### config.mk
export PLATFORM = asap7
export DESIGN_NAME = bpu_gshare_param
export DESIGN_NICKNAME = d
export VERILOG_FILES = /design/src/rtl/bpu_gshare_param.sv
export SDC_FILE = /design/constraint.sdc
export NUM_CORES = 1
export LEC_CHECK = 0
export BUFFER_PORTS_ARGS = -buffer_cell BUFx4_ASAP7_75t_R
export CAP_MARGIN = 10
export CORE_MARGIN = 1
export CORE_UTILIZATION = 65
export CORNER = BC
export DETAILED_ROUTE_END_ITERATION = 10
export GPL_TIMING_DRIVEN = 0
export PLACE_DENSITY = 0.95
export SLEW_MARGIN = 20
export SYNTH_ARGS = -nofsm -noshare
export SYNTH_HDL_FRONTEND = slang
export SYNTH_SLANG_ARGS = --single-unit
export TNS_END_PERCENT = 30
### constraint.sdc
# times in ps, capacitances in fF
create_clock -name clk -period 840 [get_ports clk]
set_input_delay 84 -clock clk [delete_from_list [all_inputs] [get_ports clk]]
set_output_delay 84 -clock clk [all_outputs]
set_load 0.5 [all_outputs]
### src/rtl/bpu_gshare_param.sv
// Two-level branch predictor: a PHT of saturating counters indexed by PC and global history,
// read combinationally at fetch and trained by resolved outcomes from the branch stage.
module bpu_gshare_param #(
    parameter int IDX_WIDTH = 6,
    parameter int GHR_WIDTH = 4,
    parameter int CTR_BITS  = 2,
    parameter int MODE      = 1
) (
    input  logic                 clk,
    input  logic                 reset,
    input  logic [31:0]          PCF,
    output logic                 BP,
    output logic [IDX_WIDTH-1:0] BPIdxF,
    input  logic                 BranchB,
    input  logic                 TakenB,
    input  logic                 PredB,
    input  logic [IDX_WIDTH-1:0] IdxB,
    output logic [GHR_WIDTH-1:0] GHR,
    output logic [31:0]          BranchCnt,
    output logic [31:0]          MissCnt
);

    localparam int ENTRIES = 2 ** IDX_WIDTH;
    localparam logic [CTR_BITS-1:0] CTR_INIT = CTR_BITS'((2 ** (CTR_BITS - 1)) - 1);
    localparam logic [CTR_BITS-1:0] CTR_MAX  = '1;

    logic [CTR_BITS-1:0]  pht_q [ENTRIES];
    logic [GHR_WIDTH-1:0] ghr_q, ghr_d;
    logic [31:0]          branch_cnt_q, branch_cnt_d;
    logic [31:0]          miss_cnt_q, miss_cnt_d;
    logic [CTR_BITS-1:0]  ctr_d;
    logic                 armed_q;
    logic                 upd;
    logic                 unused_pcf;

    assign unused_pcf = ^PCF;

    generate
        if (MODE == 0) begin : g_global
            assign BPIdxF = IDX_WIDTH'(ghr_q);
        end else if (MODE == 1) begin : g_gshare
            assign BPIdxF = PCF[IDX_WIDTH+1:2] ^ IDX_WIDTH'(ghr_q);
        end else begin : g_concat
            assign BPIdxF = {ghr_q, PCF[IDX_WIDTH-GHR_WIDTH+1:2]};
        end
    endgenerate

    // No bypass: a same-cycle update to the read entry is seen only after the edge.
    assign BP        = reset & pht_q[BPIdxF][CTR_BITS-1];
    assign GHR       = ghr_q;
    assign BranchCnt = branch_cnt_q;
    assign MissCnt   = miss_cnt_q;

    // armed_q stays low for the first edge after reset release so that edge cannot update.
    assign upd = BranchB & armed_q;

    always_comb begin
        ctr_d = pht_q[IdxB];
        if (TakenB) begin
            if (ctr_d != CTR_MAX) ctr_d = ctr_d + CTR_BITS'(1);
        end else begin
            if (ctr_d != '0) ctr_d = ctr_d - CTR_BITS'(1);
        end
        ghr_d        = GHR_WIDTH'({ghr_q, TakenB});
        branch_cnt_d = (branch_cnt_q == '1) ? branch_cnt_q : branch_cnt_q + 32'd1;
        miss_cnt_d   = ((PredB != TakenB) && (miss_cnt_q != '1)) ? miss_cnt_q + 32'd1
                                                                 : miss_cnt_q;
    end

    always_ff @(posedge clk or negedge reset) begin
        if (!reset) begin
            armed_q      <= 1'b0;
            ghr_q        <= '0;
            branch_cnt_q <= '0;
            miss_cnt_q   <= '0;
            for (int i = 0; i < ENTRIES; i++) pht_q[i] <= CTR_INIT;
        end else begin
            armed_q <= 1'b1;
            if (upd) begin
                pht_q[IdxB]  <= ctr_d;
                ghr_q        <= ghr_d;
                branch_cnt_q <= branch_cnt_d;
                miss_cnt_q   <= miss_cnt_d;
            end
        end
    end

endmodule

==> results of run 1 <==
-- metrics by stage --
step / cell area [sq um] / utilization
floorplan: 182 / -
global placement: 194 / 0.736
detailed placement: 196 / 0.740
CTS: 202 / 0.763
global route: 202 / 0.763
finish: 202 / 0.763
-- kinds of logic after synthesis --
logic type | count (synthesis) | share of synthesized area
simple gates | 512 | 0.262
fa+ha+maj | 2 | 0.00168
buf+inv | 227 | 0.0779
xor+xnor | 48 | 0.0443
compound gates | 302 | 0.184
flops | 197 | 0.430
other cells | 1 | 0.000252
-- cell type report --
type	instances	share of cell area
Sequential cell	197	0.370
Clock inverter	11	0.0114
Tap cell	120	0.0174
Buffer	77	0.0345
Multi-Input combinational cell	864	0.423
Tie cell	198	0.0430
Inverter	150	0.0325
Timing Repair Buffer	89	0.0485
Clock buffer	19	0.0190
-- sequential cells by signal, summed over array words and instances, names as in the netlist --
signal	count
GHR	4
armed_q	1
BranchCnt	32
pht_q	128
MissCnt	32
-- worst register-to-register path: cells and delay by family, from the launching register on --
kind | cells | stage delay (ps)
AOI/OAI and AO/OA | 1 | 41
xor gates and xnor gates | 1 | 22
and+or+nand+nor | 6 | 185
DFF | 1 | 55
-- path summary, 6_finish.rpt --
kind / start / end / cells past startpoint / slack, ps
setup / recovery: GHR[0]$_DFFE_PN0P_ / BP / 10 / 402
hold / removal: reset / MissCnt[29]$_DFFE_PN0P_ / 1 / 13
setup reg to reg: BranchCnt[4]$_DFFE_PN0P_ / BranchCnt[21]$_DFFE_PN0P_ / 8 / 521
hold reg to reg: MissCnt[31]$_DFFE_PN0P_ / MissCnt[31]$_DFFE_PN0P_ / 1 / 41
max in group asynchronous: reset / pht_q[118]$_DFFE_PN1P_ / 3 / 684
min in group clk: MissCnt[31]$_DFFE_PN0P_ / MissCnt[31]$_DFFE_PN0P_ / 1 / 41
-- power by group --
part | internal [mW] | total (mW) | switching, mW
combinational | 0.156 | 0.287 | 0.131
sequential | 0.336 | 0.378 | 0.0412
clock | 0.140 | 0.286 | 0.145
total | 0.633 | 0.950 | 0.317
-- per-layer routing --
layer / vias to the layer above / part of all wire / wire length [microns]
M2: 7107 / 0.29 / 1230
M7: - / 0 / 0
M1: 4620 / - / -
M5: 3 / 0.031 / 132
M4: 133 / 0.16 / 686
M3: 1395 / 0.51 / 2140
M6: 0 / 0.00048 / 2
-- cell usage in the layout (no fill, tap or decap), types with 3 or more instances in the layout --
master	count
AND2x2	114
AND3x1	15
AO21x1	53
AO21x2	54
AO32x1	3
AOI21x1	3
BUFx10	16
BUFx16f	3
BUFx2	55
BUFx3	6
BUFx4	86
BUFx6f	15
CKINVDCx6p67	3
DFFASRHQNx1	197
INVx1	150
INVx5	5
NAND2x1	153
NOR2x1	81
OA211x2	90
OA21x2	81
OAI21x1	14
OR2x2	47
OR3x1	68
OR4x1	23
OR5x1	7
TIEHIx1	198
XNOR2x2	45
XOR2x2	3
==> summary.md, run 1 <==
| Metric | Value |
|---|---|
| Status | `finished clean` |
| Longest Clk Path Bufs | `2` |
| Hold WS | `around 13 ps` |
| Final setup fails | `0` |
| Fill count | `~1100` |
| Post-CTS setup buffer count | `0` |
| Max VDD drop | `2.09 mV` |
| Nets | `1637` |
| DR WL/cell | `2.43 microns` |
| Share of cells above drive strength 1 | `0.394` |
| Setup CP Type | `reg2out` |
| Pre-CTS setup slack | `420 ps` |
| Residual DRC count | `0` |
| Vias in the first global route | `11900` |
| RSZ-0062 raised after global routing | `no` |
| Commonest cells post-synth | `DFFASRHQNx1 (197), NAND2x1 (153), INVx1 (150)` |
| CP max stage cell | `DFFASRHQNx1` |
| Synthesized area | `174 sq um` |
| Hold buffer count at cts | `0` |
| Overall Global Routing Usage | `0.148` |
| Max-slew violations | `0` |
| Die Width | `18.3 microns` |
| Yosys reg bits | `197` |
| Max-slew headroom at the worst pin | `0.483` |
| Final hold vios | `0` |
| Number of clock sinks | `about 200` |
| CP Capture Type | `primary output` |
| M4 usage | `0.0435` |
| Top_reg_cell synth | `DFFASRHQNx1` |
| Fmax | `2280 MHz` |
| Non-Filler Instances | `1725` |
| ANT nets after route | `0` |
| Area share of the largest cell type after synthesis | `0.430` |
| Initial Util | `0.657` |
| Grt peak-use layer | `M2` |
| Worst slew pin tran | `165 ps` |
| Cts repair resizes | `0` |
| Inserted Diodes | `0` |
| IO Port Bufs | `86` |
| Layout area overhead | `16.1%` |
| Clock skew | `5.93 ps` |
| Delay-heaviest family, CP | `buffers and inverters` |
| TritonCTS Buffers | `17` |
| Grt M3 use | `0.314` |
| Vias per cell | `7.69` |
| Placed cells | `1695` |
| Ranking of synthesized cells by area | `DFFASRHQNx1 (43%), NAND2x1 (7.7%), OA211x2 (6.0%)` |
| Total power | `0.950 mW` |
| Syn Area/Cell | `0.135 sq um` |
| Multi-input logic area | `85.4 sq um` |
| Netlist cell types | `31` |
| Final Cycle Share | `0.522` |
| Cell Rows | `60` |
| Register area | `74.7 sq um` |
| Gate count of the mapped netlist | `1289` |
| GR Layer Usage M2 | `0.333` |
| Clock Latency Late Sink | `approximately 66 ps` |
| Hold crit path type | `in2async` |
| Root Driver | `BUFx4` |
| Post-layout minimum cycle time | `438 ps` |
| Leakage | `119 nW` |
| Synth Warn # | `1` |
| Critical path cell sequence | `XOR2x2 -> INVx1 -> BUFx2 -> BUFx2 -> AO21x1 -> OA211x2 -> OA211x2 -> OR5x1 -> AOI21x1 -> BUFx4` |
| Arr. time, crit path | `354 ps` |
| Synth area leader | `DFFASRHQNx1` |
| Die area | `336 sq um` |
| Worst Path Required | `between 700 and 800 ps` |
| Setup TNS | `0 ps` |
| Largest net degree at the start of global routing | `69` |
| GPL Wtd Cong | `roughly 0.63` |
| Core Area | `between 200 and 300 sq um` |
| Max-cap violations | `0` |
| Async set-reset flop share out of synthesis | `1.00` |
| Critical path's largest stage delay | `46 ps` |
| Sequential area share after synthesis | `0.430` |
| First-pass GRT wire length | `6370 microns` |
| Bufs and invs on worst path | `4` |
| Final WL | `between 4000 and 5000 microns` |
| IO Pins | `118` |
| Die Height | `around 18 microns` |
| Detail Placement HPWL | `just over 3000 microns` |
| Post-route setup slack | `about 400 ps` |
| Drt first-iter violations | `between 300 and 400` |
| H-tree depth | `4` |
| PD cells | `4710 nW/um^2` |
| Startpoint Class | `flip-flop` |
| Worst-path fanout max | `10` |
| Cell with the most instances after synthesis | `DFFASRHQNx1` |
| DR vias | `about 13000` |
| TritonCTS clock tree | `done` |
| Drt first pass iters | `4` |
| Clock slew at reported path FFs | `19 ps` |
| Congestion Overflow GR | `0` |
Note: power is estimated with default switching activity, not from simulation.
==> run 2, diff against run 1 <==
--- a/config.mk
+++ b/config.mk
@@ -8,11 +8,11 @@
 export BUFFER_PORTS_ARGS = -buffer_cell BUFx4_ASAP7_75t_R
 export CAP_MARGIN = 10
 export CORE_MARGIN = 1
-export CORE_UTILIZATION = 65
+export CORE_UTILIZATION = 55
 export CORNER = BC
 export DETAILED_ROUTE_END_ITERATION = 10
 export GPL_TIMING_DRIVEN = 0
-export PLACE_DENSITY = 0.95
+export PLACE_DENSITY = 0.88
 export SLEW_MARGIN = 20
 export SYNTH_ARGS = -nofsm -noshare
 export SYNTH_HDL_FRONTEND = slang
==> constraint.sdc (replaced) <==
# times in ps, capacitances in fF
create_clock -name clk -period 400 [get_ports clk]
set_input_delay 40 -clock clk [delete_from_list [all_inputs] [get_ports clk]]
set_output_delay 40 -clock clk [all_outputs]
set_load 0.5 [all_outputs]
==> run 2 against run 1 <==
Net effect: design area increased by 0.12%; clock skew increased by 0.88 ps; clock-buffer cell count increased by 3; sequential cell count unchanged; worst setup slack got worse by 390 ps; sequential share of layout area about the same; die area increased by 16%.
==> summary.md, run 2 (synthesis results as in run 1) <==
| Metric | Value |
|---|---|
| Setup TNS | `0 ps (unchanged)` |
| IO Port Bufs | `86 (unchanged)` |
| Final hold vios | `0 (unchanged)` |
| Leakage | `119 nW (about the same)` |
| First-pass GRT wire length | `6290 microns (was 6370 microns)` |
| Drt first pass iters | `4 (unchanged)` |
| Pre-CTS setup slack | `56.6 ps (was 420 ps)` |
| TritonCTS clock tree | `done (unchanged)` |
| CP most frequent cell | `OA211x2` |
| Setup CP Type | `reg2out (unchanged)` |
| Share of cells above drive strength 1 | `0.396 (was 0.394)` |
| Drt first-iter violations | `476 (was 365)` |
| Nets | `1640 (was 1637)` |
| Hold crit path type | `in2reg (was in2async)` |
| Max-slew violations | `0 (unchanged)` |
| ANT nets after route | `0 (unchanged)` |
| GPL Wtd Cong | `0.597 (was 0.626)` |
| Final WL | `4130 microns (was 4190 microns)` |
| DR vias | `13100 (was 13300)` |
| Detail Placement HPWL | `3050 microns (was 3040 microns)` |
| Non-Filler Instances | `1740 (was 1725)` |
| Most common cell after layout, fill and taps aside | `TIEHIx1 (unchanged)` |
| GR Layer Usage M2 | `0.292 (was 0.333)` |
| Max VDD drop | `3.88 mV (was 2.09 mV)` |
| Congestion Overflow GR | `0 (unchanged)` |
| Die Height | `19.8 microns (was 18.3 microns)` |
| FF-to-FF End | `BranchCnt[15]$_DFFE_PN0P_ (was BranchCnt[21]$_DFFE_PN0P_)` |
| RSZ-0062 raised after global routing | `no (unchanged)` |
| Worst slew pin tran | `162 ps (was 165 ps)` |
| Clock skew | `6.81 ps (was 5.93 ps)` |
| Placed cells | `1705 (was 1695)` |
| WHS Path Cells | `3` |
| Worst-path fanout max | `10 (unchanged)` |
| DR WL/cell | `2.37 microns (was 2.43 microns)` |
| Initial Util | `0.558 (was 0.657)` |
| Fmax | `2570 MHz` |
| Hold path endpoint | `GHR[3]$_DFFE_PN0P_` |
| Largest register FFs | `128 (unchanged)` |
| Max-cap violations | `0 (unchanged)` |
| R2R depth | `8 (unchanged)` |
| Worst hold start | `BranchB` |
| Post-layout minimum cycle time | `389 ps` |
| Status | `finished clean (unchanged)` |
| Largest net degree at the start of global routing | `61 (was 69)` |
| Most frequent cells in the layout | `TIEHIx1 (198), DFFASRHQNx1 (197), NAND2x1 (153) (unchanged)` |
| M4 Wirelength | `632 microns (was 686 microns)` |
| TritonCTS Buffers | `17 (unchanged)` |
| Overall Global Routing Usage | `0.129 (was 0.148)` |
| Grt M3 use | `0.271 (was 0.314)` |
| Core Area | `311 sq um (was 264 sq um)` |
| Final setup fails | `0 (unchanged)` |
| Vias in the first global route | `12000 (was 11900)` |
| Die area | `391 sq um (was 336 sq um)` |
| Reg2Reg Launch Point | `BranchCnt[9]$_DFFE_PN0P_ (was BranchCnt[4]$_DFFE_PN0P_)` |
| Delay-heaviest family, CP | `buffers and inverters (unchanged)` |
| Area post-placement | `196 sq um (about the same)` |
| Post-route setup slack | `11.2 ps (was 402 ps)` |
| Die Width | `19.8 microns (was 18.3 microns)` |
| CP Capture Type | `primary output (unchanged)` |
| Vias per cell | `7.50 (was 7.69)` |
| Longest Clk Path Bufs | `2 (unchanged)` |
| M2 WL | `1310 microns (was 1230 microns)` |
| R2r setup slk | `89 ps (was 521 ps)` |
| Startpoint Class | `flip-flop (unchanged)` |
| Arr. time, crit path | `349 ps (was 354 ps)` |
| Root Driver | `BUFx4 (unchanged)` |
| Grt peak-use layer | `M2 (unchanged)` |
| WL M3 | `2090 microns (was 2140 microns)` |
| Final Cycle Share | `0.972` |
| M4 usage | `0.0401 (was 0.0435)` |
| IO Pins | `118 (unchanged)` |
| Largest Register | `pht_q (unchanged)` |
| Bufs and invs on worst path | `4 (unchanged)` |
| Layout area overhead | `16.3% (was 16.1%)` |
| Residual DRC count | `0 (unchanged)` |
| Design area | `202 sq um (about the same)` |
| Critical path's largest stage delay | `46 ps (about the same)` |
| Critical path cell sequence | `XOR2x2 -> INVx1 -> BUFx3 -> BUFx2 -> AO21x1 -> OA211x2 -> OA211x2 -> OR5x1 -> AOI21x1 -> BUFx4 (was XOR2x2 -> INVx1 -> BUFx2 -> BUFx2 -> AO21x1 -> OA211x2 -> OA211x2 -> OR5x1 -> AOI21x1 -> BUFx4)` |
| Clock slew at reported path FFs | `14 ps (was 19 ps)` |
| CP max stage cell | `DFFASRHQNx1 (unchanged)` |
| Max-slew headroom at the worst pin | `0.494 (was 0.483)` |
| Clock Latency Late Sink | `67 ps (was 66 ps)` |
| Inserted Diodes | `0 (unchanged)` |
| PD cells | `9900 nW/um^2 (was 4710 nW/um^2)` |
| Total power | `2.00 mW (was 0.950 mW)` |
| H-tree depth | `4 (unchanged)` |
| Number of clock sinks | `197 (unchanged)` |
| Worst Path Required | `360 ps (was 756 ps)` |
| Cell Rows | `65 (was 60)` |
-- run 2: layer usage --
metal  up-vias  part of all wire
M5           0             0.024
M1        4628                 -
M2        7099              0.32
M3        1222              0.51
M4         101              0.15
M6           0                 0
M7           -                 0
-- run 2: how the worst max path moves through the flow --
stage,start,to,slack [ps],depth (start not counted)
2_1_floorplan,IdxB[3],pht_q[102]$_DFFE_PN1P_,113,10
5_1_grt,GHR[0]$_DFFE_PN0P_,BP,3,10
3_5_place_dp,IdxB[2],pht_q[92]$_DFFE_PN1P_,57,11
4_1_cts,GHR[0]$_DFFE_PN0P_,BP,9,10
6_report,GHR[0]$_DFFE_PN0P_,BP,11,10
3_3_place_gp,IdxB[2],pht_q[61]$_DFFE_PN0P_,58,11
-- run 2: metrics by stage --
stage | hold WS [ps] | utilization
2_1_floorplan | 14.2 | -
3_3_place_gp | 39.2 | 0.627
3_5_place_dp | 40.3 | 0.630
4_1_cts | 0.143 | 0.649
5_1_grt | 4.68 | 0.649
6_report | 5.78 | 0.649
-- run 2: worst register-to-register path: stages, from the launching register on --
cell	delay, ps
DFFASRHQNx1	52
OR3x1	30
OR4x1	32
OR5x1	48
OAI21x1	40
OR3x1	33
OR4x1	22
OR2x2	18
XNOR2x2	21
-- run 2: cell type report --
cell class                 count  area, sq um
buffer                        77         6.97
tap                          130         3.79
clock buffer                  22         4.20
fill                        1543          109
clock inverter                10         1.63
sequential                   197         74.7
inverter                     150         6.56
multi-input combinational    864         85.4
timing repair buffer          92         10.0
tie                          198         8.66
-- run 2: power by group --
group	switching, mW	leakage (nW)	internal [mW]
registers	0.0863	23.0	0.706
clock network	0.295	4.73	0.309
logic	0.273	91.1	0.329
-- run 2: what timing repair did --
| action | CTS | global route |
|---|---|---|
| endpoints found under the hold margin | 28 | 2 |
| endpoints found under the setup margin | 0 | 1 |
| hold buffers | 2 | 1 |
| resized for setup | 0 | 1 |
| setup buffers | 0 | 0 |
==> run 3, diff against run 2 <==
--- a/config.mk
+++ b/config.mk
@@ -8,11 +8,12 @@
 export BUFFER_PORTS_ARGS = -buffer_cell BUFx4_ASAP7_75t_R
 export CAP_MARGIN = 10
 export CORE_MARGIN = 1
-export CORE_UTILIZATION = 55
+export CORE_UTILIZATION = 56
 export CORNER = BC
+export CTS_BUF_LIST = BUFx4_ASAP7_75t_R BUFx8_ASAP7_75t_R
 export DETAILED_ROUTE_END_ITERATION = 10
 export GPL_TIMING_DRIVEN = 0
-export PLACE_DENSITY = 0.88
+export PLACE_DENSITY = 0.89
 export SLEW_MARGIN = 20
 export SYNTH_ARGS = -nofsm -noshare
 export SYNTH_HDL_FRONTEND = slang
==> run 3 against run 2 <==
Net effect: worst setup slack got worse by 1.6 ps; critical path depth stayed put; design area is 0.48% higher; clock skew decreased by 0.17 ps.
==> summary.md, run 3 (synthesis results as in run 1) <==
| Metric | Value |
|---|---|
| Status | `finished clean (unchanged)` |
| Grt M3 use | `0.275 (was 0.271)` |
| Area post-placement | `196 sq um (about the same)` |
| Detail Placement HPWL | `3040 microns (was 3050 microns)` |
| TritonCTS clock tree | `done (unchanged)` |
| Final hold vios | `0 (unchanged)` |
| WL M3 | `2130 microns (was 2090 microns)` |
| Arr. time, crit path | `350 ps (was 349 ps)` |
| Delay-heaviest family, CP | `buffers and inverters (unchanged)` |
| Core Area | `303 sq um (was 311 sq um)` |
| Bufs and invs on worst path | `4 (unchanged)` |
| PD cells | `9650 nW/um^2 (was 9900 nW/um^2)` |
| Max-slew headroom at the worst pin | `0.509 (was 0.494)` |
| Critical path's largest stage delay | `46 ps (about the same)` |
| CP Capture Type | `primary output (unchanged)` |
| First-pass GRT wire length | `6310 microns (was 6290 microns)` |
| Largest Register | `pht_q (unchanged)` |
| Worst-path fanout max | `10 (unchanged)` |
| Inserted Diodes | `0 (unchanged)` |
| ANT nets after route | `0 (unchanged)` |
| R2r setup slk | `87 ps (was 89 ps)` |
| IO Port Bufs | `86 (unchanged)` |
| Cts repair resizes | `0 (unchanged)` |
| M4 usage | `0.0408 (was 0.0401)` |
| Setup TNS | `0 ps (unchanged)` |
| Design area | `203 sq um (was 202 sq um)` |
| Final setup fails | `0 (unchanged)` |
| Hold WS | `6.95 ps (was 5.78 ps)` |
| Non-Filler Instances | `1738 (was 1740)` |
| Post-layout minimum cycle time | `390 ps (was 389 ps)` |
| Residual DRC count | `0 (unchanged)` |
| GR Layer Usage M2 | `0.293 (was 0.292)` |
| Worst slew pin tran | `157 ps (was 162 ps)` |
| Grt peak-use layer | `M2 (unchanged)` |
| H-tree depth | `4 (unchanged)` |
| Congestion Overflow GR | `0 (unchanged)` |
| Leakage | `118 nW (was 119 nW)` |
| RSZ-0062 raised after global routing | `no (unchanged)` |
| Nets | `1640 (unchanged)` |
| Max-slew violations | `0 (unchanged)` |
| Setup CP Type | `reg2out (unchanged)` |
| Worst Path Required | `360 ps (about the same)` |
| DR WL/cell | `2.40 microns (was 2.37 microns)` |
| Die area | `384 sq um (was 391 sq um)` |
| Most frequent cells in the layout | `TIEHIx1 (198), DFFASRHQNx1 (197), NAND2x1 (153) (unchanged)` |
| CP max stage cell | `DFFASRHQNx1 (unchanged)` |
| Fill count | `1449 (was 1543)` |
| Overall Global Routing Usage | `0.131 (was 0.129)` |
| Largest net degree at the start of global routing | `67 (was 61)` |
| Startpoint Class | `flip-flop (unchanged)` |
| Largest register FFs | `128 (unchanged)` |
| Clock Latency Late Sink | `63 ps (was 67 ps)` |
| Pre-CTS setup slack | `60.5 ps (was 56.6 ps)` |
| Placed cells | `1703 (was 1705)` |
| Layout area overhead | `16.8% (was 16.3%)` |
| Drt first pass iters | `4 (unchanged)` |
| Max VDD drop | `3.58 mV (was 3.88 mV)` |
| Final Cycle Share | `0.976 (was 0.972)` |
| Total power | `1.96 mW (was 2.00 mW)` |
| Number of clock sinks | `197 (unchanged)` |
| Max-cap violations | `0 (unchanged)` |
| Initial Util | `0.572 (was 0.558)` |
| DR vias | `13200 (was 13100)` |
| M2 WL | `1240 microns (was 1310 microns)` |
| Vias in the first global route | `11800 (was 12000)` |
| GPL Wtd Cong | `0.590 (was 0.597)` |
| Die Height | `19.6 microns (was 19.8 microns)` |
| Final WL | `4180 microns (was 4130 microns)` |
| Most common cell after layout, fill and taps aside | `TIEHIx1 (unchanged)` |
| IO Pins | `118 (unchanged)` |
| Drt first-iter violations | `349 (was 476)` |
| Longest Clk Path Bufs | `2 (unchanged)` |
| Critical path cell sequence | `XOR2x2 -> INVx1 -> BUFx2 -> BUFx2 -> AO21x1 -> OA211x2 -> OA211x2 -> OR5x1 -> AOI21x1 -> BUFx4 (was XOR2x2 -> INVx1 -> BUFx3 -> BUFx2 -> AO21x1 -> OA211x2 -> OA211x2 -> OR5x1 -> AOI21x1 -> BUFx4)` |
| Clock skew | `6.65 ps (was 6.81 ps)` |
| TritonCTS Buffers | `17 (unchanged)` |
| Clock slew at reported path FFs | `18 ps (was 14 ps)` |
| Die Width | `19.6 microns (was 19.8 microns)` |
| Vias per cell | `7.58 (was 7.50)` |
| Share of cells above drive strength 1 | `0.396 (unchanged)` |
| M4 Wirelength | `679 microns (was 632 microns)` |
| Cell Rows | `64 (was 65)` |
| Post-route setup slack | `9.54 ps (was 11.2 ps)` |
| Hold crit path type | `in2reg (unchanged)` |
| Root Driver | `BUFx4 (unchanged)` |
| Fmax | `2560 MHz (was 2570 MHz)` |
| Fin util | `0.669 (was 0.649)` |
run 3: changes by cell type in the layout (fill, tap and decap cells not counted), sizes merged:
cell / previous run / this run
INV: 157 / 155
BUF: 191 / 186
CKINVDC: 3 / 10
run 3: timing repair:
item | 4_1_cts | 5_1_grt
hold buffers | 3 | 0
setup buffers | 0 | 0
hold endpoints to repair | 31 | 0
run 3: cell type report:
cell class	instances	area (sq um)	share of cell area
multi-input combinational	864	85.4	0.421
sequential	197	74.7	0.368
timing repair buffer	92	10.0	0.0493
tie	198	8.66	0.0427
buffer	77	6.95	0.0343
inverter	150	6.56	0.0323
clock inverter	15	3.98	0.0196
tap	128	3.73	0.0184
clock buffer	17	2.90	0.0143
run 3: path summary, 6_finish.rpt:
kind,cells past startpoint,endpoint,startpoint
setup / recovery,10,BP,GHR[0]$_DFFE_PN0P_
hold / removal,3,GHR[0]$_DFFE_PN0P_,BranchB
setup reg to reg,8,BranchCnt[22]$_DFFE_PN0P_,BranchCnt[9]$_DFFE_PN0P_
hold reg to reg,1,MissCnt[31]$_DFFE_PN0P_,MissCnt[31]$_DFFE_PN0P_
max in group asynchronous,6,pht_q[96]$_DFFE_PN1P_,reset
min in group asynchronous,4,pht_q[81]$_DFFE_PN0P_,reset
run 3: power by group:
group | leakage, nW | total (mW) | internal [mW] | switching (mW)
sequential | 23.0 | 0.791 | 0.704 | 0.0864
clock | 4.26 | 0.564 | 0.231 | 0.333
combinational | 91.1 | 0.603 | 0.329 | 0.274
run 3: routing by layer:
layer,vias to the layer above,share of wire
M1,4628,-
M2,7165,0.30
M3,1237,0.51
M4,143,0.16
M5,0,0.030
M6,0,0
M7,-,0
run 3: tightest hold or removal path, delay by kind of cell:
family | cells | cell delay [ps]
buffers and inverters | 1 | 17
and+or+nand+nor | 1 | 12
AOI/OAI and AO/OA | 1 | 12
